Note: the PDK is modified. The flow below ran on IHP SG13G2 with a modified .lib file, in which the cells' delays, pin capacitances and power were randomly rescaled. The results are therefore not those of the original IHP SG13G2. The other PDK files (.lef, .gds, wire RC) are unchanged.

**config.mk**
```make
export PLATFORM = ihp-sg13g2
export DESIGN_NAME = hazard_scoreboard
export DESIGN_NICKNAME = d
export VERILOG_FILES = /design/src/rtl/hazard_scoreboard_pkg.sv /design/src/rtl/hazard_scoreboard_counter.sv /design/src/rtl/hazard_scoreboard.sv
export SDC_FILE = /design/constraint.sdc
export NUM_CORES = 1
export LEC_CHECK = 0
export BUFFER_PORTS_ARGS = -buffer_cell sg13g2_buf_1
export CAP_MARGIN = 20
export CORE_MARGIN = 20
export CORE_UTILIZATION = 35
export CTS_CLUSTER_SIZE = 4
export DETAILED_ROUTE_END_ITERATION = 12
export GPL_TIMING_DRIVEN = 0
export LIB_FILES = /design/modified/sg13g2_stdcell_typ_1p20V_25C.lib
export PLACE_DENSITY = 0.46
export SYNTH_ARGS = -nofsm -noshare
export SYNTH_HDL_FRONTEND = slang
export SYNTH_SLANG_ARGS = --single-unit
```
**constraint.sdc**
```tcl
create_clock -name clk -period 5.93 [get_ports clk]
set_clock_uncertainty 0.15 [all_clocks]
set_input_delay 0.8895 -clock clk [delete_from_list [all_inputs] [get_ports clk]]
set_output_delay 0.8895 -clock clk [all_outputs]
set_load 0.05 [all_outputs]
```
**src/rtl/hazard_scoreboard_pkg.sv**
```systemverilog
// Shared core constants and types for the ID-stage hazard scoreboard.
package hazard_scoreboard_pkg;

    localparam int unsigned LAT_W = 3;
    localparam int unsigned NREG  = 32;
    localparam int unsigned IDX_W = $clog2(NREG);
    localparam int unsigned CNT_W = $clog2(NREG) + 1;

    typedef logic [IDX_W-1:0] reg_idx_t;
    typedef logic [LAT_W-1:0] lat_t;

    // Bubbles a consumer must wait after each producer class issues.
    localparam lat_t LAT_ALU  = lat_t'(0);
    localparam lat_t LAT_LOAD = lat_t'(1);
    localparam lat_t LAT_MULT = lat_t'(4);
    localparam lat_t LAT_AES  = lat_t'(5);

endpackage

```
**src/rtl/hazard_scoreboard_counter.sv**
```systemverilog
// sb_counter: one register's pending-latency down-counter.
//   clear     - force to zero (pipeline flush)
//   hold      - freeze (back end stalled)
//   load      - new producer issued: take max(load_val, decremented value)
//   cnt       - current (registered) count
//   cnt_nxt_c - next-state value, used by the parent's registered popcount
module sb_counter
    import hazard_scoreboard_pkg::*;
(
    input  logic             clk,
    input  logic             rst_n,
    input  logic             clear,
    input  logic             hold,
    input  logic             load,
    input  logic [LAT_W-1:0] load_val,
    output logic [LAT_W-1:0] cnt,
    output logic [LAT_W-1:0] cnt_nxt_c
);

    lat_t cnt_q;
    lat_t cnt_d;
    lat_t dec;

    // Saturating decrement; a load never shortens an older, longer producer.
    always_comb begin
        dec   = (cnt_q != '0) ? cnt_q - lat_t'(1) : '0;
        cnt_d = dec;
        if (clear) begin
            cnt_d = '0;
        end else if (hold) begin
            cnt_d = cnt_q;
        end else if (load && (load_val > dec)) begin
            cnt_d = load_val;
        end
    end

    always_ff @(posedge clk or negedge rst_n) begin
        if (!rst_n) begin
            cnt_q <= '0;
        end else begin
            cnt_q <= cnt_d;
        end
    end

    assign cnt       = cnt_q;
    assign cnt_nxt_c = cnt_d;

endmodule

```
**src/rtl/hazard_scoreboard.sv**
```systemverilog
// hazard_scoreboard: tracks per-register producer latency and stalls ID until
// every source operand of the instruction in ID is forwardable.
//   in_ID_*        - sources of the instruction currently in ID
//   in_issue_*     - destination/latency of the instruction advancing to EX
//   in_hold        - back end frozen, counters do not advance
//   in_flush       - clear all pending producers
//   out_stall      - combinational: ID must not advance
//   out_issue_fire - combinational: issue accepted this cycle
//   out_busy_cnt   - registered count of registers with pending results
//   out_busy       - out_busy_cnt != 0
module hazard_scoreboard
    import hazard_scoreboard_pkg::*;
(
    input  logic             clk,
    input  logic             rst_n,
    input  logic [4:0]       in_ID_rs_idx,
    input  logic [4:0]       in_ID_rt_idx,
    input  logic             in_ID_use_rs,
    input  logic             in_ID_use_rt,
    input  logic             in_issue_valid,
    input  logic             in_issue_RegWr,
    input  logic [4:0]       in_issue_rd_idx,
    input  logic [LAT_W-1:0] in_issue_lat,
    input  logic             in_hold,
    input  logic             in_flush,
    output logic             out_stall,
    output logic             out_issue_fire,
    output logic [5:0]       out_busy_cnt,
    output logic             out_busy
);

    lat_t             cnt     [NREG];
    lat_t             cnt_nxt [NREG];
    logic             hazard_rs;
    logic             hazard_rt;
    logic             issue_rec;
    logic [CNT_W-1:0] busy_cnt_q;
    logic [CNT_W-1:0] busy_cnt_d;

    // Register 0 is hard-wired clean; the rest each own a counter.
    for (genvar r = 0; r < int'(NREG); r++) begin : g_reg
        if (r == 0) begin : g_zero
            assign cnt[r]     = '0;
            assign cnt_nxt[r] = '0;
        end else begin : g_cnt
            sb_counter u_cnt (
                .clk       (clk),
                .rst_n     (rst_n),
                .clear     (in_flush),
                .hold      (in_hold),
                .load      (issue_rec && (reg_idx_t'(in_issue_rd_idx) == reg_idx_t'(r))),
                .load_val  (in_issue_lat),
                .cnt       (cnt[r]),
                .cnt_nxt_c (cnt_nxt[r])
            );
        end
    end

    // Stall depends only on current state, never on this cycle's issue.
    always_comb begin
        hazard_rs      = in_ID_use_rs && (in_ID_rs_idx != '0) && (cnt[in_ID_rs_idx] != '0);
        hazard_rt      = in_ID_use_rt && (in_ID_rt_idx != '0) && (cnt[in_ID_rt_idx] != '0);
        out_stall      = hazard_rs || hazard_rt;
        out_issue_fire = in_issue_valid && !out_stall && !in_hold && !in_flush;
        issue_rec      = out_issue_fire && in_issue_RegWr;
    end

    // Popcount of next-state counters so the registered count tracks cnt.
    always_comb begin
        busy_cnt_d = '0;
        for (int unsigned i = 0; i < NREG; i++) begin
            busy_cnt_d = busy_cnt_d + CNT_W'(cnt_nxt[i] != '0);
        end
    end

    always_ff @(posedge clk or negedge rst_n) begin
        if (!rst_n) begin
            busy_cnt_q <= '0;
        end else begin
            busy_cnt_q <= busy_cnt_d;
        end
    end

    assign out_busy_cnt = 6'(busy_cnt_q);
    assign out_busy     = (busy_cnt_q != '0);

endmodule

```
**ihp-sg13g2_excerpts/config.mk**
```make
# From ihp-sg13g2/config.mk (excerpt)
# The design's config.mk overrides what is set with ?=.
export DONT_USE_CELLS += \
sg13g2_lgcp_1 \
sg13g2_sighold \
sg13g2_slgcp_1 \
sg13g2_dfrbp_2
export IO_PLACER_V ?= Metal2
export IO_PLACER_H ?= Metal3
export CORE_MARGIN ?= 17.5
export PLACE_DENSITY ?= 0.65
export MIN_ROUTING_LAYER    ?= Metal2
export MAX_ROUTING_LAYER    ?= Metal5
```
**ihp-sg13g2_excerpts/tech.lef**
```lef
# From ihp-sg13g2/lef/sg13g2_tech.lef (excerpt)
LAYER Metal1
  TYPE ROUTING ;
  DIRECTION HORIZONTAL ;
  PITCH 0.42 ;
  WIDTH 0.16 ;
END Metal1
LAYER Metal2
  TYPE ROUTING ;
  DIRECTION VERTICAL ;
  PITCH 0.48 ;
  WIDTH 0.20 ;
END Metal2
LAYER Metal3
  TYPE ROUTING ;
  DIRECTION HORIZONTAL ;
  PITCH 0.42 ;
  WIDTH 0.20 ;
END Metal3
LAYER Metal4
  TYPE ROUTING ;
  DIRECTION VERTICAL ;
  PITCH 0.48 ;
  WIDTH 0.20 ;
END Metal4
LAYER Metal5
  TYPE ROUTING ;
  DIRECTION HORIZONTAL ;
  PITCH 0.42 ;
  WIDTH 0.20 ;
END Metal5
# From ihp-sg13g2/lef/sg13g2_stdcell.lef (excerpt)
SITE CoreSite
  CLASS CORE ;
  SIZE 0.48 BY 3.78 ;
END CoreSite
```
**ihp-sg13g2_excerpts/setRC.tcl**
```tcl
# From ihp-sg13g2/setRC.tcl (excerpt)
# Resistance in kohm and capacitance in pF, per um of wire. Final timing uses extracted values instead.
set_layer_rc -layer Metal2 -resistance 2.53519E-03 -capacitance 1.69121E-04
set_layer_rc -layer Metal3 -resistance 1.54329E-03 -capacitance 1.82832E-04
set_layer_rc -layer Metal4 -resistance 6.31424E-04 -capacitance 1.66454E-04
set_layer_rc -layer Metal5 -resistance 6.84051E-04 -capacitance 8.57431E-05
set_wire_rc -signal -resistance 2.07259E-03 -capacitance 1.73072E-04
set_wire_rc -clock -resistance 2.48603E-03 -capacitance 1.44812E-04
```
**ihp-sg13g2_excerpts/modified/cells.lib**
```liberty
/* Modified .lib (not the original IHP SG13G2 values) */
/* An excerpt, not the whole library; the values are the modified ones that the flow read. It holds,
   for a selection of cell families, the type with the most instances after synthesis (run 1). It
   also covers part of the worst setup path after layout (run 1). Some of that path's arcs have
   their delay table, with only the index points near the path's slews and loads. Of an arc's
   conditions, only those that set its delay on the path are kept. The other tables are samples, cut
   to their first index points. Everything else is left out. */
/* /design/modified/sg13g2_stdcell_typ_1p20V_25C.lib (modified) */
library (sg13g2_stdcell_typ_1p20V_25C) {
  delay_model : table_lookup;
  capacitive_load_unit (1,pf);
  leakage_power_unit : "1pW";
  time_unit : "1ns";
  voltage_unit : "1V";
  input_threshold_pct_fall : 50;
  input_threshold_pct_rise : 50;
  nom_voltage : 1.2;
  output_threshold_pct_fall : 50;
  output_threshold_pct_rise : 50;
  slew_lower_threshold_pct_fall : 20;
  slew_lower_threshold_pct_rise : 20;
  slew_upper_threshold_pct_fall : 80;
  slew_upper_threshold_pct_rise : 80;
  power_lut_template (POWER_7x7ds1) {
    variable_1 : input_transition_time;
    variable_2 : total_output_net_capacitance;
  }
  lu_table_template (TIMING_DELAY_7x7ds1) {
    variable_1 : input_net_transition;
    variable_2 : total_output_net_capacitance;
  }
  power_lut_template (passive_POWER_7x1ds1) {
    variable_1 : input_transition_time;
  }
  cell (sg13g2_a21oi_1) {
    area : 9.072;
    cell_leakage_power : 51.5147;
    pin (Y) {
      direction : "output";
      function : "!((A1*A2)+B1)";
      internal_power () {
        related_pin : "B1";
        rise_power (POWER_7x7ds1) {
          index_1 ("0.0186, 0.0966");
          index_2 ("0.001, 0.0234");
          values ( \
            "0.00229297, 0.00275047", \
            "0.00223219, 0.00249601" \
          );
        }
      }
    }
    pin (A1) {
      direction : "input";
      capacitance : 0.00250155;
      rise_capacitance : 0.00247831;
      fall_capacitance : 0.00252479;
    }
    pin (A2) {
      direction : "input";
      capacitance : 0.00253108;
      rise_capacitance : 0.00256953;
      fall_capacitance : 0.00249262;
    }
    pin (B1) {
      direction : "input";
      capacitance : 0.00238898;
      rise_capacitance : 0.0024475;
      fall_capacitance : 0.00233047;
    }
  }
  cell (sg13g2_a22oi_1) {
    area : 10.8486;
    pin (Y) {
      direction : "output";
      function : "!((A1*A2)+(B1*B2))";
      timing () {
        related_pin : "A1";
        timing_sense : negative_unate;
        timing_type : combinational;
        when : "(A2 * B1)";
        cell_fall (TIMING_DELAY_7x7ds1) {
          index_1 ("0.0186, 0.0966");
          index_2 ("0.001, 0.0234");
          values ( \
            "0.0502723, 0.157827", \
            "0.0859774, 0.205331" \
          );
        }
      }
    }
    pin (A1) {
      direction : "input";
      capacitance : 0.002576;
      rise_capacitance : 0.00255687;
      fall_capacitance : 0.00259512;
    }
    pin (A2) {
      direction : "input";
      capacitance : 0.00256942;
      rise_capacitance : 0.00261206;
      fall_capacitance : 0.00252679;
    }
    pin (B1) {
      direction : "input";
      capacitance : 0.00252143;
      rise_capacitance : 0.00263529;
      fall_capacitance : 0.00240758;
    }
    pin (B2) {
      direction : "input";
      capacitance : 0.00250277;
      rise_capacitance : 0.0025554;
      fall_capacitance : 0.00245016;
    }
  }
  cell (sg13g2_and2_1) {
    area : 9.072;
    cell_leakage_power : 75.6855;
    pin (X) {
      direction : "output";
      function : "(A*B)";
    }
    pin (A) {
      direction : "input";
      capacitance : 0.00315277;
      rise_capacitance : 0.00315502;
      fall_capacitance : 0.00315052;
    }
    pin (B) {
      direction : "input";
      capacitance : 0.00314479;
      rise_capacitance : 0.00321098;
      fall_capacitance : 0.0030786;
    }
  }
  cell (sg13g2_and4_1) {
    area : 14.5152;
    pin (X) {
      direction : "output";
      function : "(A*B*C*D)";
      timing () {
        related_pin : "D";
        timing_sense : positive_unate;
        timing_type : combinational;
        cell_fall (TIMING_DELAY_7x7ds1) {
          index_1 ("0.0186, 0.0966");
          index_2 ("0.001, 0.0234");
          values ( \
            "0.103453, 0.18532", \
            "0.158136, 0.240677" \
          );
        }
      }
    }
    pin (A) {
      direction : "input";
      capacitance : 0.00293851;
      rise_capacitance : 0.00292194;
      fall_capacitance : 0.00295509;
    }
    pin (B) {
      direction : "input";
      capacitance : 0.00309478;
      rise_capacitance : 0.00313752;
      fall_capacitance : 0.00305202;
    }
    pin (C) {
      direction : "input";
      capacitance : 0.00308908;
      rise_capacitance : 0.00314336;
      fall_capacitance : 0.00303479;
    }
    pin (D) {
      direction : "input";
      capacitance : 0.00309895;
      rise_capacitance : 0.00316494;
      fall_capacitance : 0.00303294;
    }
  }
  cell (sg13g2_buf_1) {
    area : 7.2576;
    cell_leakage_power : 43.0236;
    pin (X) {
      direction : "output";
      function : "A";
    }
    pin (A) {
      direction : "input";
      capacitance : 0.00230866;
      rise_capacitance : 0.00233858;
      fall_capacitance : 0.00227873;
    }
  }
  cell (sg13g2_buf_2) {
    area : 9.072;
    pin (X) {
      direction : "output";
      function : "A";
      timing () {
        related_pin : "A";
        timing_sense : positive_unate;
        timing_type : combinational;
        cell_rise (TIMING_DELAY_7x7ds1) {
          index_1 ("0.0186, 0.0966, 0.174, 0.3294");
          index_2 ("0.001, 0.0468, 0.078, 0.1296");
          values ( \
            "0.0543863, 0.122416, 0.164868, 0.23466", \
            "0.0907031, 0.159781, 0.202187, 0.271931", \
            "0.114201, 0.184716, 0.227187, 0.297017", \
            "0.148208, 0.222825, 0.264604, 0.334028" \
          );
        }
      }
    }
    pin (A) {
      direction : "input";
      capacitance : 0.00267165;
      rise_capacitance : 0.00271626;
      fall_capacitance : 0.00262703;
    }
  }
  cell (sg13g2_dfrbpq_1) {
    area : 48.9888;
    cell_leakage_power : 352.256;
    pin (Q) {
      direction : "output";
      function : "IQ";
      timing () {
        related_pin : "CLK";
        timing_sense : non_unate;
        timing_type : rising_edge;
        cell_rise (TIMING_DELAY_7x7ds1) {
          index_1 ("0.0186, 0.0966");
          index_2 ("0.001, 0.0234");
          values ( \
            "0.190701, 0.270298", \
            "0.236537, 0.316836" \
          );
        }
      }
    }
    pin (CLK) {
      direction : "input";
      capacitance : 0.0026035;
      rise_capacitance : 0.00279119;
      fall_capacitance : 0.00238453;
      internal_power () {
        rise_power (passive_POWER_7x1ds1) {
          index_1 ("0.0186, 0.0966, 0.174");
          values ( \
            "0.0206575, 0.0199351, 0.0199845" \
          );
        }
      }
    }
    pin (D) {
      direction : "input";
      capacitance : 0.00133444;
      rise_capacitance : 0.00132496;
      fall_capacitance : 0.00134394;
    }
    pin (RESET_B) {
      direction : "input";
      capacitance : 0.00478146;
      rise_capacitance : 0.00479079;
      fall_capacitance : 0.00477368;
    }
    ff (IQ,IQN) {
      clear : "RESET_B'";
      clocked_on : "CLK";
      next_state : "D";
    }
  }
  cell (sg13g2_inv_1) {
    area : 5.4432;
    cell_leakage_power : 32.1316;
    pin (Y) {
      direction : "output";
      function : "!(A)";
      timing () {
        related_pin : "A";
        timing_sense : negative_unate;
        timing_type : combinational;
        cell_rise (TIMING_DELAY_7x7ds1) {
          index_1 ("0.0186, 0.0966, 0.174");
          index_2 ("0.001, 0.0234, 0.039");
          values ( \
            "0.0156292, 0.0645216, 0.0973841", \
            "0.0302734, 0.096808, 0.13098", \
            "0.0375891, 0.122383, 0.16054" \
          );
        }
      }
    }
    pin (A) {
      direction : "input";
      capacitance : 0.00349829;
      rise_capacitance : 0.00356142;
      fall_capacitance : 0.00343517;
    }
  }
  cell (sg13g2_mux2_1) {
    area : 18.144;
    cell_leakage_power : 96.0722;
    pin (X) {
      direction : "output";
      function : "(!S*A0)+(S*A1)";
      timing () {
        related_pin : "A0";
        timing_sense : positive_unate;
        timing_type : combinational;
        cell_rise (TIMING_DELAY_7x7ds1) {
          index_1 ("0.0186, 0.0966");
          index_2 ("0.001, 0.0234, 0.039");
          values ( \
            "0.0645429, 0.122237, 0.158501", \
            "0.0935559, 0.151521, 0.187865" \
          );
        }
      }
    }
    pin (A0) {
      direction : "input";
      capacitance : 0.00266933;
      rise_capacitance : 0.00271009;
      fall_capacitance : 0.00262856;
    }
    pin (A1) {
      direction : "input";
      capacitance : 0.00276923;
      rise_capacitance : 0.00280982;
      fall_capacitance : 0.00272863;
    }
    pin (S) {
      direction : "input";
      capacitance : 0.0048483;
      rise_capacitance : 0.00489273;
      fall_capacitance : 0.00480387;
    }
  }
  cell (sg13g2_nand2_1) {
    area : 7.2576;
    cell_leakage_power : 60.9342;
    pin (Y) {
      direction : "output";
      function : "!(A*B)";
    }
    pin (A) {
      direction : "input";
      capacitance : 0.0032611;
      rise_capacitance : 0.00330823;
      fall_capacitance : 0.00321397;
    }
    pin (B) {
      direction : "input";
      capacitance : 0.00336528;
      rise_capacitance : 0.00349851;
      fall_capacitance : 0.00323203;
    }
  }
  cell (sg13g2_nand3_1) {
    area : 9.072;
    pin (Y) {
      direction : "output";
      function : "!(A*B*C)";
      timing () {
        related_pin : "C";
        timing_sense : negative_unate;
        timing_type : combinational;
        cell_fall (TIMING_DELAY_7x7ds1) {
          index_1 ("0.0186, 0.0966, 0.174, 0.3294");
          index_2 ("0.001, 0.0234");
          values ( \
            "0.0548651, 0.184812", \
            "0.0795772, 0.214812", \
            "0.0958934, 0.240176", \
            "0.118319, 0.283612" \
          );
        }
      }
    }
    pin (A) {
      direction : "input";
      capacitance : 0.00325414;
      rise_capacitance : 0.00329479;
      fall_capacitance : 0.00321349;
    }
    pin (B) {
      direction : "input";
      capacitance : 0.00340072;
      rise_capacitance : 0.00351985;
      fall_capacitance : 0.0032816;
    }
    pin (C) {
      direction : "input";
      capacitance : 0.00336646;
      rise_capacitance : 0.00350328;
      fall_capacitance : 0.00322964;
    }
  }
  cell (sg13g2_nor2_1) {
    area : 7.2576;
    cell_leakage_power : 47.2664;
    pin (Y) {
      direction : "output";
      function : "!(A+B)";
    }
    pin (A) {
      direction : "input";
      capacitance : 0.00273661;
      rise_capacitance : 0.00271096;
      fall_capacitance : 0.00276226;
    }
    pin (B) {
      direction : "input";
      capacitance : 0.00262715;
      rise_capacitance : 0.00269349;
      fall_capacitance : 0.00256081;
    }
  }
  cell (sg13g2_nor4_2) {
    area : 21.7728;
    pin (Y) {
      direction : "output";
      function : "!(A+B+C+D)";
      timing () {
        related_pin : "A";
        timing_sense : negative_unate;
        timing_type : combinational;
        cell_rise (TIMING_DELAY_7x7ds1) {
          index_1 ("0.0186, 0.0966");
          index_2 ("0.001, 0.0468");
          values ( \
            "0.149013, 0.517393", \
            "0.183124, 0.552241" \
          );
        }
      }
    }
    pin (A) {
      direction : "input";
      capacitance : 0.00518299;
      rise_capacitance : 0.00512312;
      fall_capacitance : 0.00524286;
    }
    pin (B) {
      direction : "input";
      capacitance : 0.00514544;
      rise_capacitance : 0.00512983;
      fall_capacitance : 0.00516105;
    }
    pin (C) {
      direction : "input";
      capacitance : 0.00510485;
      rise_capacitance : 0.00513014;
      fall_capacitance : 0.00507957;
    }
    pin (D) {
      direction : "input";
      capacitance : 0.00498057;
      rise_capacitance : 0.00514681;
      fall_capacitance : 0.00481433;
    }
  }
  cell (sg13g2_o21ai_1) {
    area : 9.072;
    cell_leakage_power : 60.7872;
    pin (Y) {
      direction : "output";
      function : "!((A1+A2)*B1)";
      timing () {
        related_pin : "A2";
        timing_sense : negative_unate;
        timing_type : combinational;
        cell_rise (TIMING_DELAY_7x7ds1) {
          index_1 ("0.0186, 0.0966");
          index_2 ("0.001, 0.0234");
          values ( \
            "0.0497112, 0.183909", \
            "0.0747128, 0.214193" \
          );
        }
      }
      internal_power () {
        related_pin : "B1";
        rise_power (POWER_7x7ds1) {
          index_1 ("0.0186, 0.0966");
          index_2 ("0.001, 0.0234, 0.039");
          values ( \
            "0.00238207, 0.00310443, 0.00309371", \
            "0.00216635, 0.00277245, 0.00282726" \
          );
        }
      }
    }
    pin (A1) {
      direction : "input";
      capacitance : 0.00401214;
      rise_capacitance : 0.00412237;
      fall_capacitance : 0.00390191;
    }
    pin (A2) {
      direction : "input";
      capacitance : 0.00397531;
      rise_capacitance : 0.00419777;
      fall_capacitance : 0.00375286;
    }
    pin (B1) {
      direction : "input";
      capacitance : 0.00381946;
      rise_capacitance : 0.00392655;
      fall_capacitance : 0.00371237;
    }
  }
  cell (sg13g2_or2_1) {
    area : 9.072;
    cell_leakage_power : 49.4048;
    pin (X) {
      direction : "output";
      function : "(A+B)";
      timing () {
        related_pin : "B";
        timing_sense : positive_unate;
        timing_type : combinational;
        cell_rise (TIMING_DELAY_7x7ds1) {
          index_1 ("0.0186, 0.0966");
          index_2 ("0.001, 0.0234");
          values ( \
            "0.0584536, 0.131954", \
            "0.0967284, 0.171009" \
          );
        }
      }
    }
    pin (A) {
      direction : "input";
      capacitance : 0.00301187;
      rise_capacitance : 0.00300035;
      fall_capacitance : 0.00302339;
    }
    pin (B) {
      direction : "input";
      capacitance : 0.00280249;
      rise_capacitance : 0.00286573;
      fall_capacitance : 0.00273923;
    }
  }
  cell (sg13g2_tielo) {
    area : 7.2576;
    cell_leakage_power : 39.9151;
    pin (L_LO) {
      direction : "output";
      function : "0";
    }
  }
  cell (sg13g2_xnor2_1) {
    area : 14.5152;
    cell_leakage_power : 101.279;
    pin (Y) {
      direction : "output";
      function : "!(A^B)";
      timing () {
        related_pin : "B";
        timing_sense : non_unate;
        timing_type : combinational;
        cell_fall (TIMING_DELAY_7x7ds1) {
          index_1 ("0.0966, 0.174");
          index_2 ("0.001, 0.0234, 0.039");
          values ( \
            "0.0526739, 0.135382, 0.185993", \
            "0.0649919, 0.159652, 0.212612" \
          );
        }
      }
    }
    pin (A) {
      direction : "input";
      capacitance : 0.0059591;
      rise_capacitance : 0.00599428;
      fall_capacitance : 0.00592392;
    }
    pin (B) {
      direction : "input";
      capacitance : 0.00539361;
      rise_capacitance : 0.00541619;
      fall_capacitance : 0.00537103;
    }
  }
}
```
(results with the modified .lib)
## Word-level counts from Yosys, hierarchy flattened

Index checks and enable logic that the tools add are counted.

| storage, ports and cells | value |
|---|---|
| bits in registers | 99 |
| bits of input ports | 26 |
| memory bits (writable) | 0 |
| output and inout bits | 9 |
| memories kept | 0 |
| word-level logic and storage cells | 430 |
| ROM bits | 0 |
| bits in latches | 0 |

| cells by class | value |
|---|---|
| shift operators | 0 |
| reduce and logical (&&, ||, !) cells | 141 |
| multipliers | 0 |
| add/subtract/negate cells | 61 |
| magnitude comparators | 33 |
| equality and inequality tests | 31 |
| muxes and demuxes | 130 |
| div/mod/pow operators | 0 |
| bitwise gates (word level) | 2 |

Operator list:

| kind | count |
|---|---|
| $mux 3 | 128 |
| $reduce_bool 3->1 | 64 |
| $add 6x1->6 | 25 |
| $gt 3x3->1 | 31 |
| $sub 3x1->3 const B | 31 |
| $eq 5x5->1 const B | 16 |
| $logic_and 1x1->1 | 70 |
| $eq 5x4->1 const B | 8 |
| $bmux 3 s5 | 2 |
| $eq 5x3->1 const B | 4 |
| $ge 6x6->1 const B | 2 |
| $not 5->6 | 2 |
| $eq 5x2->1 const B | 2 |
| $reduce_bool 5->1 | 2 |
| $add 5x1->6 | 1 |
| $reduce_bool 6->1 | 1 |
| $add 4x1->5 | 1 |
| $eq 5x1->1 const B | 1 |
| $add 3x1->4 | 1 |
| $add 2x1->3 | 1 |
| $logic_not 1->1 | 3 |
| $add 1x1->2 | 1 |
| $logic_or 1x1->1 | 1 |

## Longest topological paths before layout

Gate-level depths: netlist (run 1).

| logic depth | value |
|---|---|
| depth after elaboration | 48 |
| gate-level depth with buffers | 31 |
| depth with buffers taken out | 22 |

## Hierarchy

From an unflattened synthesis (run 1), not the netlist that was laid out.

| second synthesis, totals | value |
|---|---|
| cells, all modules | 1,318 |
| area, all modules | 17,137.5 um^2 |

By module, submodules not included:

| module | seq. area each (um^2) | times used | cells each | area an instance (um^2) |
|---|---|---|---|---|
| sb_counter (g_reg[10].g_cnt.u_cnt ...) | 147.0 | 30 | 31 | 413.6 |
| hazard_scoreboard | 244.9 | 1 | 359 | 4,327.2 |
| sb_counter (g_reg[9].g_cnt.u_cnt) | 147.0 | 1 | 29 | 400.9 |

## Least setup slack after synthesis (run 1)

No wires, ideal clock.

| path | value |
|---|---|
| path kind | input -> register |
| start | input in_ID_rt_idx[2] |
| end | register busy_cnt_q[4] (netlist: out_busy_cnt[4]) |
| arrival time | 4,472 ps |
| path slack | 1,151 ps |
| library setup time | 158 ps |
| required time | 5,622 ps |
| stages on the path | 27 |
| path buffers | 6 |
| path through | buf_4 nor2b_1 a221oi_1 o21ai_1 and3_2 a221oi_1 buf_8 buf_8 buf_4 nor4_1 mux2_1 nor4_1 a22oi_1 a221oi_1 or3_1 buf_8 and4_2 or4_1 buf_4 a221oi_1 nor4_2 xnor2_1 a22oi_1 o21ai_1 nand3_1 a21oi_2 a22oi_1 |

RTL lines:

| what | line | RTL |
|---|---|---|
| start, declared | hazard_scoreboard.sv:17 | `input logic [4:0] in_ID_rt_idx,` |
| end signal, assigned | hazard_scoreboard.sv:80 | `busy_cnt_q <= busy_cnt_d;` |
| end, declared | hazard_scoreboard.sv:37 | `logic [CNT_W-1:0] busy_cnt_q;` |

## The excerpt's cells in the synthesized netlist (run 1)

Instances and area:

| cell | count | total area (um^2) |
|---|---|---|
| nor2_1 | 160 | 1,161.2 |
| o21ai_1 | 158 | 1,433.4 |
| nand2_1 | 141 | 1,023.3 |
| a21oi_1 | 131 | 1,188.4 |
| buf_1 | 106 | 769.3 |
| dfrbpq_1 | 98 | 4,800.9 |
| inv_1 | 91 | 495.3 |
| buf_2 | 74 | 671.3 |
| and2_1 | 44 | 399.2 |
| nand3_1 | 44 | 399.2 |
| a22oi_1 | 42 | 455.6 |
| xnor2_1 | 35 | 508.0 |
| mux2_1 | 33 | 598.8 |
| or2_1 | 28 | 254.0 |
| nor4_2 | 14 | 304.8 |
| and4_1 | 4 | 58.1 |
| tielo | 1 | 7.3 |
| other types (23) | 464 | 5,820.6 |
| all cells | 1,668 | 20,348.7 |

## Worst setup path after layout (run 1), arc by arc

With extracted wires. A load is pins plus wire; the timer also models wire resistance, so a delay can differ from the table's value at that load.

| launch | value |
|---|---|
| path kind | input -> register |
| input arrival | 0.8895 ns |

Arcs:

| cell | pins | edge in and out | wire delay to the input (ns) | input transition (ns) | load capacitance (pF) | arc delay (ns) |
|---|---|---|---|---|---|---|
| buf_1 | A to X | rise to rise | 0.0000 | 0.0001 | 0.0128 | 0.0740 |
| buf_2 | A to X | rise to rise | 0.0001 | 0.0579 | 0.0370 | 0.1257 |
| buf_1 | A to X | rise to rise | 0.0005 | 0.0823 | 0.0583 | 0.2326 |
| buf_2 | A to X | rise to rise | 0.0005 | 0.2344 | 0.0266 | 0.1674 |
| buf_1 | A to X | rise to rise | 0.0003 | 0.0671 | 0.0766 | 0.2753 |
| buf_2 | A to X | rise to rise | 0.0021 | 0.3058 | 0.0204 | 0.1742 |
| buf_1 | A to X | rise to rise | 0.0001 | 0.0582 | 0.0664 | 0.2442 |
| buf_2 | A to X | rise to rise | 0.0004 | 0.2657 | 0.0603 | 0.2246 |
| buf_2 | A to X | rise to rise | 0.0003 | 0.1270 | 0.1198 | 0.2654 |
| a21oi_1 | A2 to Y | rise to fall | 0.0056 | 0.2418 | 0.0044 | 0.1384 |
| a221oi_1 | B2 to Y | fall to rise | 0.0000 | 0.0807 | 0.0060 | 0.1986 |
| nand3_1 | C to Y | rise to fall | 0.0001 | 0.1620 | 0.0108 | 0.1558 |
| [4 not listed] | n/a | n/a | n/a | n/a | n/a | n/a |
| and2_1 | B to X | rise to rise | 0.0006 | 0.2823 | 0.0125 | 0.2482 |
| or2_1 | B to X | rise to rise | 0.0001 | 0.0905 | 0.0077 | 0.1159 |
| a21oi_1 | B1 to Y | rise to fall | 0.0001 | 0.0534 | 0.0123 | 0.0720 |
| or2_1 | A to X | fall to fall | 0.0001 | 0.1279 | 0.0118 | 0.1817 |
| and4_1 | D to X | fall to fall | 0.0001 | 0.0600 | 0.0062 | 0.1518 |
| nor4_2 | A to Y | fall to rise | 0.0001 | 0.0452 | 0.0080 | 0.2173 |
| xnor2_1 | B to Y | rise to rise | 0.0001 | 0.1780 | 0.0167 | 0.1596 |
| xnor2_1 | B to Y | rise to fall | 0.0003 | 0.1403 | 0.0107 | 0.0983 |
| o21ai_1 | A2 to Y | fall to rise | 0.0002 | 0.0719 | 0.0156 | 0.1564 |
| nand3_1 | B to Y | rise to fall | 0.0003 | 0.1572 | 0.0059 | 0.1213 |
| a21oi_2 | A1 to Y | fall to rise | 0.0001 | 0.0838 | 0.0130 | 0.1134 |
| a22oi_1 | A1 to Y | rise to fall | 0.0002 | 0.0939 | 0.0024 | 0.0923 |

| at the end point | value |
|---|---|
| arrival time | 5.6713 ns |
| required time | 5.9270 ns |
| path slack | 0.2556 ns |

(results with the modified .lib)
==> results by stage, run 1 <==
Timing:
- The number of hold violations in the final report is 0.
- At the pin with the least slew margin, the transition time is 1.05 ns.
- Hold timing on the final database bottoms out at a slack of 0.278 ns.
- The number of max-slew violations in the final report is 0.
- The number of max-fanout violations in the final report is 1.
- The worst path in the final design needs a cycle of 5.67 ns, including I/O delays and setup.
- The final worst-path cycle share is 95.7%.
- The total setup violations reported at the end of the flow is 0.
- The headroom to the max-slew limit is 58.1%.
- The worst setup slack after layout is 0.256 ns.
- For this run, the top clock speed supported by timing is 0.176 GHz.

Detailed routing:
- The DRC violation count after routing is 0.
- The count of nets left with antenna violations once routing finished came out at 0.
- The sum of routed wire length over all layers is 74.3 mm.
- After detailed routing, the number of vias per cell comes to 7.19.
- The number of iterations in the first detailed-routing pass is 5.
- For this block, the via count after detailed routing is 13,300.
- The violation count after the first detailed-routing iteration is 1,129.
- After detailed routing, the average wire length per cell comes to 40.2 um.

Setup path:
- Data on the critical path is required at its endpoint by 5.93 ns.
- By instance count, the cell type seen most on the critical path is buf_2.
- The count of cells along the worst register-to-register path is 30.
- The worst register-to-register path begins at g_reg[21].g_cnt.u_cnt.cnt[0]$_DFF_PN0_.
- The classification of the worst setup path is in2reg.
- The kind of cell with the highest combined delay on the critical path is buffers and inverters.
- STA classifies the critical path endpoint as a flip-flop.
- STA puts the critical path data arrival time at 5.67 ns.
- On the worst path, the slowest cell contributes a delay of 0.28 ns.
- STA classifies the critical path startpoint as an input pin.
- The worst register-to-register path ends at out_busy_cnt[4]$_DFF_PN0_.
- The highest fanout seen on the critical path is 8.
- In this run the register-to-register setup slack is 0.60 ns.
- The worst-path cell with the longest stage delay is buf_1.
- The number of buffer and inverter instances along the worst setup path is 9.

Synth:
- A synthesized cell averages 12.2 um^2.
- The mux cell area share after synthesis is 3.69%.
- For this run, the number of Yosys warnings is 1.
- Synthesis produced 1,668 cells.
- The area share of the leading cell type in the synthesized netlist is 23.6%.
- Sequential elements use 23.6% of the synthesized area.
- The synthesized design spends more area on one cell type than any other, namely dfrbpq_1.
- The area fraction in compound gates after synthesis is 22.2%.
- The synthesized netlist devotes 3.28% of its cell area to XOR and XNOR gates.
- The net count after synthesis is 1,694.
- In the synthesized netlist, the cells that appear most often are nor2_1 (160), o21ai_1 (158), nand2_1 (141), a21oi_1 (131), buf_1 (106).
- The flip-flop and latch count after synthesis is 98.
- The largest family of logic cells by synthesized area is simple AND/OR/NAND/NOR gates.
- Of the total synthesized cell area, the portion taken by AND, OR, NAND and NOR gates is 33.3%.
- The post-synthesis cell type count is 40.
- The most common cell in the synthesized netlist is nor2_1.
- Yosys attributes the largest share of cell area to dfrbpq_1 (24%), o21ai_1 (7.0%), a21oi_1 (5.8%).
- The most common flop cell mapped by yosys is dfrbpq_1.
- The post-synthesis cell area is 20,400 um^2.

Clock network:
- The largest buffer count on any clock path is 2.
- The register clock-pin slew on the reported worst setup and hold paths is 0.03 ns.
- The CTS root buffer is buf_8.
- In this run, CTS created clock tree buffers numbering 17.
- The count of clock tree sinks is 98.
- TritonCTS built the clock tree.
- The total number of H-tree levels is 4.
- The insertion delay to the later sink of the worst-skew pair is 0.31 ns.

Min path:
- The origin of the worst min-delay path is g_reg[10].g_cnt.u_cnt.cnt[0]$_DFF_PN0_.
- The path category of the worst min-delay check is reg2reg.
- The worst hold path terminates at g_reg[10].g_cnt.u_cnt.cnt[0]$_DFF_PN0_.
- The worst hold path was traced through 3 stages.

Global route:
- The total routing usage reported by global routing is 12.1%.
- The via count of the first global-routing pass is 12,700.
- The maximum number of pins on one net before global-route repair is 17.
- The sum of overflow across all layers after global routing is 0.
- The number of antenna violations at the first check in global routing came to 0.
- The first global-routing pass estimated 104 mm of wire.

Power:
- IR analysis of the VDD net gives a maximum drop of 2770 uV.
- For this design the ratio of total power to cell area is 137 nW/um^2.
- The leakage dissipation is 1500 nW.

Floorplan:
- The count of standard-cell rows is 63.
- The effective utilization at floorplan is 35.5%.
- The die footprint is 79,000 um^2.
- In this run the vertical extent of the chip is 281 um.
- The die extent in x is 281 um.
- The flow inserted 0 tap cells.
- The I/O pin count is 35.
- The core area is 57,400 um^2.

Cells and area:
- The growth of design area from synthesis to finish is 11.0%.
- The net total in the final layout is 1,862.
- Counting the fill cells in the layout gives 3,836.
- The cell area after layout is 22,600 um^2.
- The final non-filler cell total is 1,848.
- Of the cells placed in the final design, the portion with a size suffix greater than 1 is 14.0%.
- The final standard cell utilization of the core is 39.4%.
- The number of inserted diodes is 0.

Placement:
- The worst setup slack after placement is -0.899 ns.
- The post-DP HPWL is 59.1 mm.
- The congestion estimate from routability-driven global placement came to 0.537.
- Port buffering added 16 buffers.
- The cell area after placement is 21,300 um^2.
- After detailed placement, the design holds a cell count of 1,792.

Run status:
- The run finished, with violations left.
- The checks that failed: max-fanout violations.

Job:
- Max-cap violations in this run came to 0.
state kept, by name, indices dropped and copies added (netlist names):
signal	cells
out_busy_cnt	5
g.g_cnt.u_cnt.cnt	93
cells by family (layout without fill, tap and decap cells):
logic type,count (synthesis),after routing
compound gates,436,436
xor+xnor,46,46
buf+inv,323,503
flops,98,98
mux,37,37
other cells,1,1
simple gates,727,727
stage by stage:
stage / power [W] / TNS (ns)
final: 0.00310 / 0
after global routing: 0.00316 / -0.0147
after CTS: 0.00310 / 0
after detailed placement: 0.00209 / -3.02
after global placement: 0.00207 / 0
after floorplan: 0.00195 / 0
what timing repair did:
action | CTS | global route
setup buffers | 12 | 13
pin swaps | 11 | 18
setup endpoints to repair | 4 | 4
resized for setup | 15 | 31
hold buffers | 0 | 0
worst reg2reg max path, delay by kind of cell (launching register included):
kind                   cells  stage delay, ns
AO/OA/AOI/OAI             12            1.92
XOR/XNOR                   2            0.26
buffers and inverters      9            1.04
flip-flops                 1            0.20
AND/OR/NAND/NOR            7            1.58
cell usage in the layout, fill, tap and decap left out, types with 33 or more instances in the layout:
master and instances:
a22oi_1 42, a21oi_1 130, o21ai_1 158, buf_1 230, inv_1 91, a21o_1 48
and2_1 44, xnor2_1 35, dfrbpq_1 98, buf_2 105, nor3_1 79, buf_4 46
mux2_1 33, nand2_1 141, a221oi_1 52, nand3_1 44, nor2_1 159, nand2b_1 36
report_power, final:
group	switching [W]	internal, W
logic	0.000235	0.000162
clock network	0.000243	0.000760
registers	0.00000302	0.00170
total	0.000482	0.00262
final cells by class:
cell class,count,area [um^2],share of cell area [%]
clock buffer,31,876,3.88
inverter,91,495,2.19
multi-input combinational,1246,12900,57.1
tie,1,7.26,0.0321
sequential,98,4800,21.2
buffer,232,2340,10.4
timing repair buffer,149,1170,5.19
routing by layer:
layer | global-route usage (%) | vias to the layer above | routed length (um)
Metal4 | 1.14 | 42 | 6140
Metal1 | - | 6201 | -
Metal2 | 27.4 | 6359 | 33000
Metal5 | 0.0687 | - | 499
Metal3 | 20.5 | 683 | 34600
worst max path at each step:
stage                               start                         to  cells past startpoint
final                     in_issue_lat[2]  out_busy_cnt[4]$_DFF_PN0_                     28
after global routing      in_ID_rs_idx[1]  out_busy_cnt[4]$_DFF_PN0_                     35
after CTS                 in_ID_rt_idx[2]  out_busy_cnt[4]$_DFF_PN0_                     32
after detailed placement  in_ID_rs_idx[1]  out_busy_cnt[4]$_DFF_PN0_                     34
after global placement    in_issue_lat[2]  out_busy_cnt[4]$_DFF_PN0_                     22
after floorplan           in_ID_rt_idx[2]  out_busy_cnt[4]$_DFF_PN0_                     27
Power figures use the tool's default switching activity.
==> run 2: changes to the inputs <==
--- a/config.mk
+++ b/config.mk
@@ -13,7 +13,7 @@
 export DETAILED_ROUTE_END_ITERATION = 12
 export GPL_TIMING_DRIVEN = 0
 export LIB_FILES = /design/modified/sg13g2_stdcell_typ_1p20V_25C.lib
-export PLACE_DENSITY = 0.46
+export PLACE_DENSITY = 0.48
 export SYNTH_ARGS = -nofsm -noshare
 export SYNTH_HDL_FRONTEND = slang
 export SYNTH_SLANG_ARGS = --single-unit
==> constraint.sdc (replaced) <==
create_clock -name clk -period 4.6 [get_ports clk]
set_clock_uncertainty 0.15 [all_clocks]
set_input_delay 0.69 -clock clk [delete_from_list [all_inputs] [get_ports clk]]
set_output_delay 0.69 -clock clk [all_outputs]
set_load 0.05 [all_outputs]
(results with the modified .lib)
==> run 2 against run 1 <==
Net effect:
- the flow finishes with violations (max-fanout violations, negative setup slack)
- die area did not move
- power up 31%
- cell area rose by 4.7%
- sequential share of layout area shrank 0.94 points
- critical endpoint unchanged
==> results by stage, run 2 (synthesis results as in run 1) <==
Timing:
- The number of max-slew violations in the final report is 0.
- In this run the tightest slew margin relative to its limit is 68.1%.
- The final worst-path cycle share is 110%.
- The total setup violations reported at the end of the flow is 4.
- The number of max-fanout violations in the final report came to 1.
- Hold is met by 0.274 ns.
- At the pin with the least slew margin, the transition time is 0.801 ns.
- Setup repair after global routing could not meet its margin everywhere.
- The clock period minus worst slack is 5.06 ns.
- Timing would allow up to 0.198 GHz.
- The number of hold violations in the final report is 0.
- The worst setup slack after layout is -0.458 ns.

Cells and area:
- The filler cells instantiated in the layout total 3,776.
- The area taken by flip-flops and latches is 4800 um^2.
- The most common cell after layout, fill and taps aside is buf_1.
- After the last flow step, the layout net total stands at 1,919.
- The register with the most flip-flops in the layout has 93 of them.
- Measured on the finished design, the core utilization comes to 41.2%.
- The number of inserted diodes is 0.
- The total area of multi-input combinational cells is 13,100 um^2.
- In the final layout, the share of cells above drive strength 1 is 17.7%.
- In the layout the commonest cells are buf_1 (237), o21ai_1 (158), nor2_1 (153), nand2_1 (140), buf_2 (138).
- From synthesis to final layout, the design area changed by 16.2%.

Run status:
- The final reports fail on max-fanout violations, negative setup slack.
- The run finished, with violations left.

Setup path:
- For the worst setup path, the data required time is 4.60 ns.
- The critical path in this run is classified as in2reg.
- By instance count, the cell type seen most on the critical path is buf_16.
- STA classifies the critical path startpoint as an input pin.
- The largest stage delay on the critical path is 0.25 ns.
- The endpoint arrival time on the critical path is 5.05 ns.
- In this run the worst path has a maximum fanout of 8.
- The slowest stage of the critical path belongs to the cell a22oi_1.
- The type of element capturing the critical path is a flip-flop.

Min path:
- The path category of the worst min-delay check is reg2reg.

Detailed routing:
- For this block, the routed nets add up to 73.7 mm of wire.
- The first detailed-routing pass ran for 5 iterations.
- Using the TritonRoute via totals, the vias-per-cell ratio works out to 7.11.
- The number of routed nets with antenna violations is 0.
- For this run, design rule violations remaining after detail routing come to 0.
- The violation count after the first detailed-routing iteration is 1,150.
- Dividing the detail-routed wire length by the instance count gives 38.7 um.
- The total number of vias is 13,500.

Power:
- The leakage dissipation is 1460 nW.
- The power density over cell area is 172 nW/um^2.
- The maximum resistive drop on vdd is 4180 uV.

Global route:
- The number of antenna violations at the first check in global routing is 0.
- The sum of overflow across all layers after global routing is 0.
- The maximum number of pins on one net before global-route repair is 17.
- The via count of the first global-routing pass is 13,000.
- Global routing consumed, over all layers together, 12.0% of the routing resources.
- The first global-routing pass estimated 104 mm of wire.

Floorplan:
- For this design the top-level I/O count stands at 35.
- The die is 281 um tall.
- The effective utilization at floorplan is 35.5%.
- The core area is 57,400 um^2.
- The die covers 79,000 um^2.
- The flow inserted 0 tap cells.
- The die is 281 um wide.
- The count of standard-cell rows is 63.

Clock network:
- The hold buffer count at cts is 0.
- In this run the deepest clock path goes through 2 buffers.
- The register clock-pin slew on the reported worst setup and hold paths is 0.03 ns.
- The number of clock buffers added by TritonCTS is 17.
- The count of clock tree sinks is 98.
- The tree is rooted in a buf_8.
- The insertion delay to the later sink of the worst-skew pair is 0.31 ns.
- The total number of H-tree levels is 4.
- The TritonCTS clock tree is built.

Placement:
- The port buffer count is 16.
- The worst setup slack after placement is -1.96 ns.
- The post-DP HPWL is 57.8 mm.
- At the end of routability-driven placement, the weighted congestion stood at 0.540.

Job:
- The number of maximum-capacitance constraint violations is 0.
==> run 2: cell count changes in the layout (fill, tap and decap cells not counted), moves of 3 or more <==
cell,previous run,this run
nor3_2,30,39
nor4_2,25,31
buf_16,17,24
buf_2,105,138
buf_4,46,49
nor3_1,79,70
buf_1,230,237
nor4_1,31,25
nor2_1,159,153
nor2_2,9,15
buf_8,14,21
==> run 2: stage by stage <==
stage	power [W]	TNS, ns	std cells	area [um^2]
2_1_floorplan	0.00251	0	1668	20400
3_3_place_gp	0.00266	-3.93	1684	20500
5_1_grt	0.00413	-2.19	1905	23700
6_report	0.00406	-1.42	1905	23700
4_1_cts	0.00405	-1.08	1893	23400
3_5_place_dp	0.00269	-8.28	1789	21200
==> run 2: layer usage <==
layer,GRT usage (%),part of all wire [%],routed length [um],up-vias
Metal2,27.3,44,32400,6424
Metal1,-,-,-,6310
Metal3,19.8,45,33400,759
Metal5,0.275,1.3,928,-
Metal4,1.44,9.6,7040,53
==> run 2: final cells by class <==
cell class              instances  share of cell area [%]
multi-input cells            1246                    55.3
flip-flops and latches         98                    20.3
plain buffers                 227                    10.1
repair buffers                211                    8.47
clock buffers                  31                    3.71
inverters                      91                    2.09
tie cells                       1                  0.0307
==> run 2: power breakdown <==
group | switching [W] | internal [W]
Clock | 0.000321 | 0.000980
Sequential | 0.00000376 | 0.00219
Combinational | 0.000308 | 0.000261
==> run 2: worst max-delay path, delay by kind of cell <==
family	cells	cell delay [ns]
AND/OR/NAND/NOR	9	1.40
AO/OA/AOI/OAI	8	1.26
buffers and inverters	12	1.24
XOR/XNOR	2	0.27
multiplexers	1	0.16
==> run 2: final timing paths <==
check,end,cells after the start,slack (ns),startpoint
worst max-delay path,out_busy_cnt[4]$_DFF_PN0_,32,-0.46,in_ID_rt_idx[2]
worst min-delay path,g_reg[10].g_cnt.u_cnt.cnt[0]$_DFF_PN0_,3,0.27,g_reg[10].g_cnt.u_cnt.cnt[0]$_DFF_PN0_
worst max register to register,out_busy_cnt[4]$_DFF_PN0_,31,-0.35,g_reg[26].g_cnt.u_cnt.cnt[2]$_DFF_PN0_
worst min register to register,g_reg[10].g_cnt.u_cnt.cnt[0]$_DFF_PN0_,3,0.27,g_reg[10].g_cnt.u_cnt.cnt[0]$_DFF_PN0_
max in group asynchronous,g_reg[30].g_cnt.u_cnt.cnt[2]$_DFF_PN0_,4,2.90,rst_n
min in group asynchronous,g_reg[29].g_cnt.u_cnt.cnt[2]$_DFF_PN0_,2,0.79,rst_n
==> run 2: timing repair <==
action,CTS,global route
endpoints found under the setup margin,5,4
pin swaps,68,32
hold endpoints to repair,0,0
setup buffers,77,15
gates resized for setup,113,31
==> run 3: changes to the inputs <==
--- a/config.mk
+++ b/config.mk
@@ -13,7 +13,7 @@
 export DETAILED_ROUTE_END_ITERATION = 12
 export GPL_TIMING_DRIVEN = 0
 export LIB_FILES = /design/modified/sg13g2_stdcell_typ_1p20V_25C.lib
-export PLACE_DENSITY = 0.48
+export PLACE_DENSITY_LB_ADDON = 0.12
 export SYNTH_ARGS = -nofsm -noshare
 export SYNTH_HDL_FRONTEND = slang
 export SYNTH_SLANG_ARGS = --single-unit
(results with the modified .lib)
==> run 3 against run 2 <==
Net effect:
- the flow still finishes with violations (max-fanout violations, negative setup slack)
- clock power about the same
- combinational power up 4%
- cell area increased by 0.93%
- maximum frequency rose by 0.79%
- critical path type unchanged
- largest power group unchanged
- highest routed layer unchanged
==> results by stage, run 3 (synthesis results as in run 1) <==
Clock network:
- The hold buffer count at cts is 0.
- Clock tree synthesis found a total of 98 sinks.
- Clock-pin slew was measured on the worst setup and hold paths at 0.03 ns.
- CTS built an H-tree with a depth of 4.
- The CTS root buffer is buf_8.
- The TritonCTS clock tree is built.
- The clock buffer count from CTS is 17.
- The clock passes through at most 2 buffers.
- For the worst-skew pair, the clock arrives at the later sink with an insertion delay of 0.30 ns.

Floorplan:
- The floorplan step set the die width to 281 um.
- The I/O pin count is 35.
- The die covers 79,000 um^2.
- The flow inserted 0 tap cells.
- The effective utilization at floorplan is 35.5%.
- The count of standard-cell rows is 63.
- The total area inside the core boundary comes to 57,400 um^2.
- The height of the chip is 281 um.

Setup path:
- The number of buffer and inverter instances along the worst setup path is 11.
- The worst-path cell with the longest stage delay is nor4_1.
- The kind of cell with the highest combined delay on the critical path is simple AND/OR/NAND/NOR gates.
- The worst setup path is launched from an input pin.
- At the worst endpoint, the arrival time is 5.01 ns.
- The classification of the worst setup path is in2reg.
- The largest stage delay on the critical path is 0.37 ns.
- The startpoint of the worst register-to-register path is g_reg[23].g_cnt.u_cnt.cnt[1]$_DFF_PN0_.
- The origin of the worst setup path is in_issue_lat[2].
- Of all nets on the critical path, the largest fanout is 8.
- The required time at the endpoint of the critical path is 4.59 ns.
- The cell repeated most along the worst path is buf_2.
- STA classifies the critical path endpoint as a flip-flop.

Detailed routing:
- The final routed wire length divided by cell count is 37.9 um.
- In the routed layout, each cell is associated on average with a via count of 7.04.
- The number of iterations in the first detailed-routing pass is 5.
- The final layout contains routed wiring with a total length of 72.9 mm.
- For this run, design rule violations remaining after detail routing come to 0.
- The first routing iteration left 1,074 violations.
- The total number of vias is 13,500.
- The detail route stage leaves a number of antenna-violating nets equal to 0.

Cells and area:
- The growth of design area from synthesis to finish is 17.3%.
- The register with the most flip-flops in the layout has 93 of them.
- Leaving out fill and tap cells, the most frequent cells in the layout are buf_1 (245), o21ai_1 (158), nor2_1 (152), buf_2 (149), nand2_1 (140).
- The number of inserted diodes is 0.
- The net total in the final layout is 1,937.
- Leaving out fill and tap cells, the most frequent cell in the layout is buf_1.
- The post-route netlist has 18.0% of its cells at a drive strength greater than 1.

Timing:
- Based on the critical path, the design can be clocked at up to 0.199 GHz.
- The headroom to the max-slew limit is 63.4%.
- The worst setup slack after layout is -0.418 ns.
- Setup repair after global routing could not meet its margin everywhere.
- The final worst-path cycle share is 109%.
- The slew at the pin closest to its max-slew limit is 0.919 ns.
- The total setup violations reported at the end of the flow is 4.
- The number of max-fanout violations in the final report is 1.
- Hold timing on the final database bottoms out at a slack of 0.266 ns.
- The worst path in the final design needs a cycle of 5.02 ns, including I/O delays and setup.
- The number of max-slew violations in the final report came to 0.
- The number of hold violations in the final report is 0.

Global route:
- The maximum number of pins on one net before global-route repair is 17.
- The number of antenna violations at the first check in global routing is 0.
- The first global-routing pass estimated 102 mm of wire.
- The via count of the first global-routing pass came to 12,700.
- Global routing used 11.7% of the available tracks.
- The sum of overflow across all layers after global routing is 0.

Min path:
- The origin of the worst min-delay path is g_reg[26].g_cnt.u_cnt.cnt[2]$_DFF_PN0_.
- The worst hold path belongs to the class reg2reg.

Placement:
- At the end of routability-driven placement, the weighted congestion stood at 0.547.
- Timing analysis after detailed placement gives a worst setup slack of -1.99 ns.
- Detailed placement finished with a half-perimeter wire length of 57.0 mm.
- The port buffer count is 16.

Power:
- In this run the power density over the cells is 170 nW/um^2.
- The worst-case IR drop observed on VDD is 4550 uV.
- The leakage dissipation is 1460 nW.
- In this run switching power makes up 15.4% of total power.
- The internal portion of the total power is 0.00344 W.
- The sequential cell fraction of total power is 53.8%.
- The combinational fraction of design power is 14.5%.
- The clock share of power is 31.7%.
- The power dissipated by switching net loads is 0.000625 W.

Run status:
- The flow ran to the end, but the final reports show violations.
- The checks that failed: max-fanout violations, negative setup slack.

Job:
- The number of maximum-capacitance constraint violations is 0.
[run 3: changes by cell type in the layout (fill, tap and decap cells not counted), moves of 2 or more]
cell,delta
buf_1,+8
buf_16,+3
buf_2,+11
buf_4,-3
nor3_1,+2
nor3_2,-2
[run 3: per-stage QoR]
| step | util [%] | TNS (ns) | power [W] | area [um^2] | instances |
|---|---|---|---|---|---|
| 2_1_floorplan | - | 0 | 0.00251 | 20400 | 1668 |
| 3_3_place_gp | 35.7 | -4.08 | 0.00266 | 20500 | 1684 |
| 3_5_place_dp | 37.0 | -8.45 | 0.00269 | 21200 | 1791 |
| 4_1_cts | 40.5 | -0.910 | 0.00403 | 23300 | 1890 |
| 5_1_grt | 41.6 | -2.12 | 0.00414 | 23900 | 1923 |
| 6_report | 41.6 | -1.27 | 0.00407 | 23900 | 1923 |
[run 3: power by group through the flow]
| stage | registers (W) | logic [W] | clock network, W |
|---|---|---|---|
| 2_1_floorplan | 0.00222 | 0.000289 | 0 |
| 3_3_place_gp | 0.00222 | 0.000436 | 0 |
| 3_5_place_dp | 0.00221 | 0.000479 | 0 |
| 4_1_cts | 0.00219 | 0.000539 | 0.00130 |
| 5_1_grt | 0.00219 | 0.000614 | 0.00134 |
| 6_report | 0.00219 | 0.000588 | 0.00129 |
[run 3: layout make-up]
| type | count | area [um^2] |
|---|---|---|
| buffer | 226 | 2390 |
| clock buffer | 31 | 876 |
| fill | 3756 | 33500 |
| inverter | 91 | 495 |
| multi-input combinational | 1246 | 13100 |
| sequential | 98 | 4800 |
| tie | 1 | 7.26 |
| timing repair buffer | 230 | 2230 |
[run 3: metal layers]
| layer | wire (um) | vias up | global-route usage (%) |
|---|---|---|---|
| Metal2 | 31300 | 6360 | 26.1 |
| Metal5 | 565 | - | 0.0343 |
| Metal3 | 33000 | 786 | 19.4 |
| Metal4 | 7940 | 61 | 2.21 |
| Metal1 | - | 6329 | - |
[run 3: worst min-delay path, stage by stage (launching register included)]
cell and delay, ns:
dfrbpq_1 0.21, buf_4 0.08, o21ai_1 0.03, a21oi_1 0.06
[run 3: path summary, 6_finish.rpt]
path / to / slack, ns / depth (start not counted)
min in group asynchronous: g_reg[29].g_cnt.u_cnt.cnt[1]$_DFF_PN0_ / 0.78 / 2
worst min-delay path: g_reg[26].g_cnt.u_cnt.cnt[2]$_DFF_PN0_ / 0.27 / 3
worst max register to register: out_busy_cnt[4]$_DFF_PN0_ / -0.35 / 29
max in group asynchronous: g_reg[6].g_cnt.u_cnt.cnt[1]$_DFF_PN0_ / 2.78 / 5
worst max-delay path: out_busy_cnt[4]$_DFF_PN0_ / -0.42 / 30
worst min register to register: g_reg[26].g_cnt.u_cnt.cnt[2]$_DFF_PN0_ / 0.27 / 3
[run 3: timing repair]
action	in CTS	in global routing
setup buffers	73	34
endpoints found under the setup margin	5	4
gates resized for setup	111	46
pin swaps	72	38
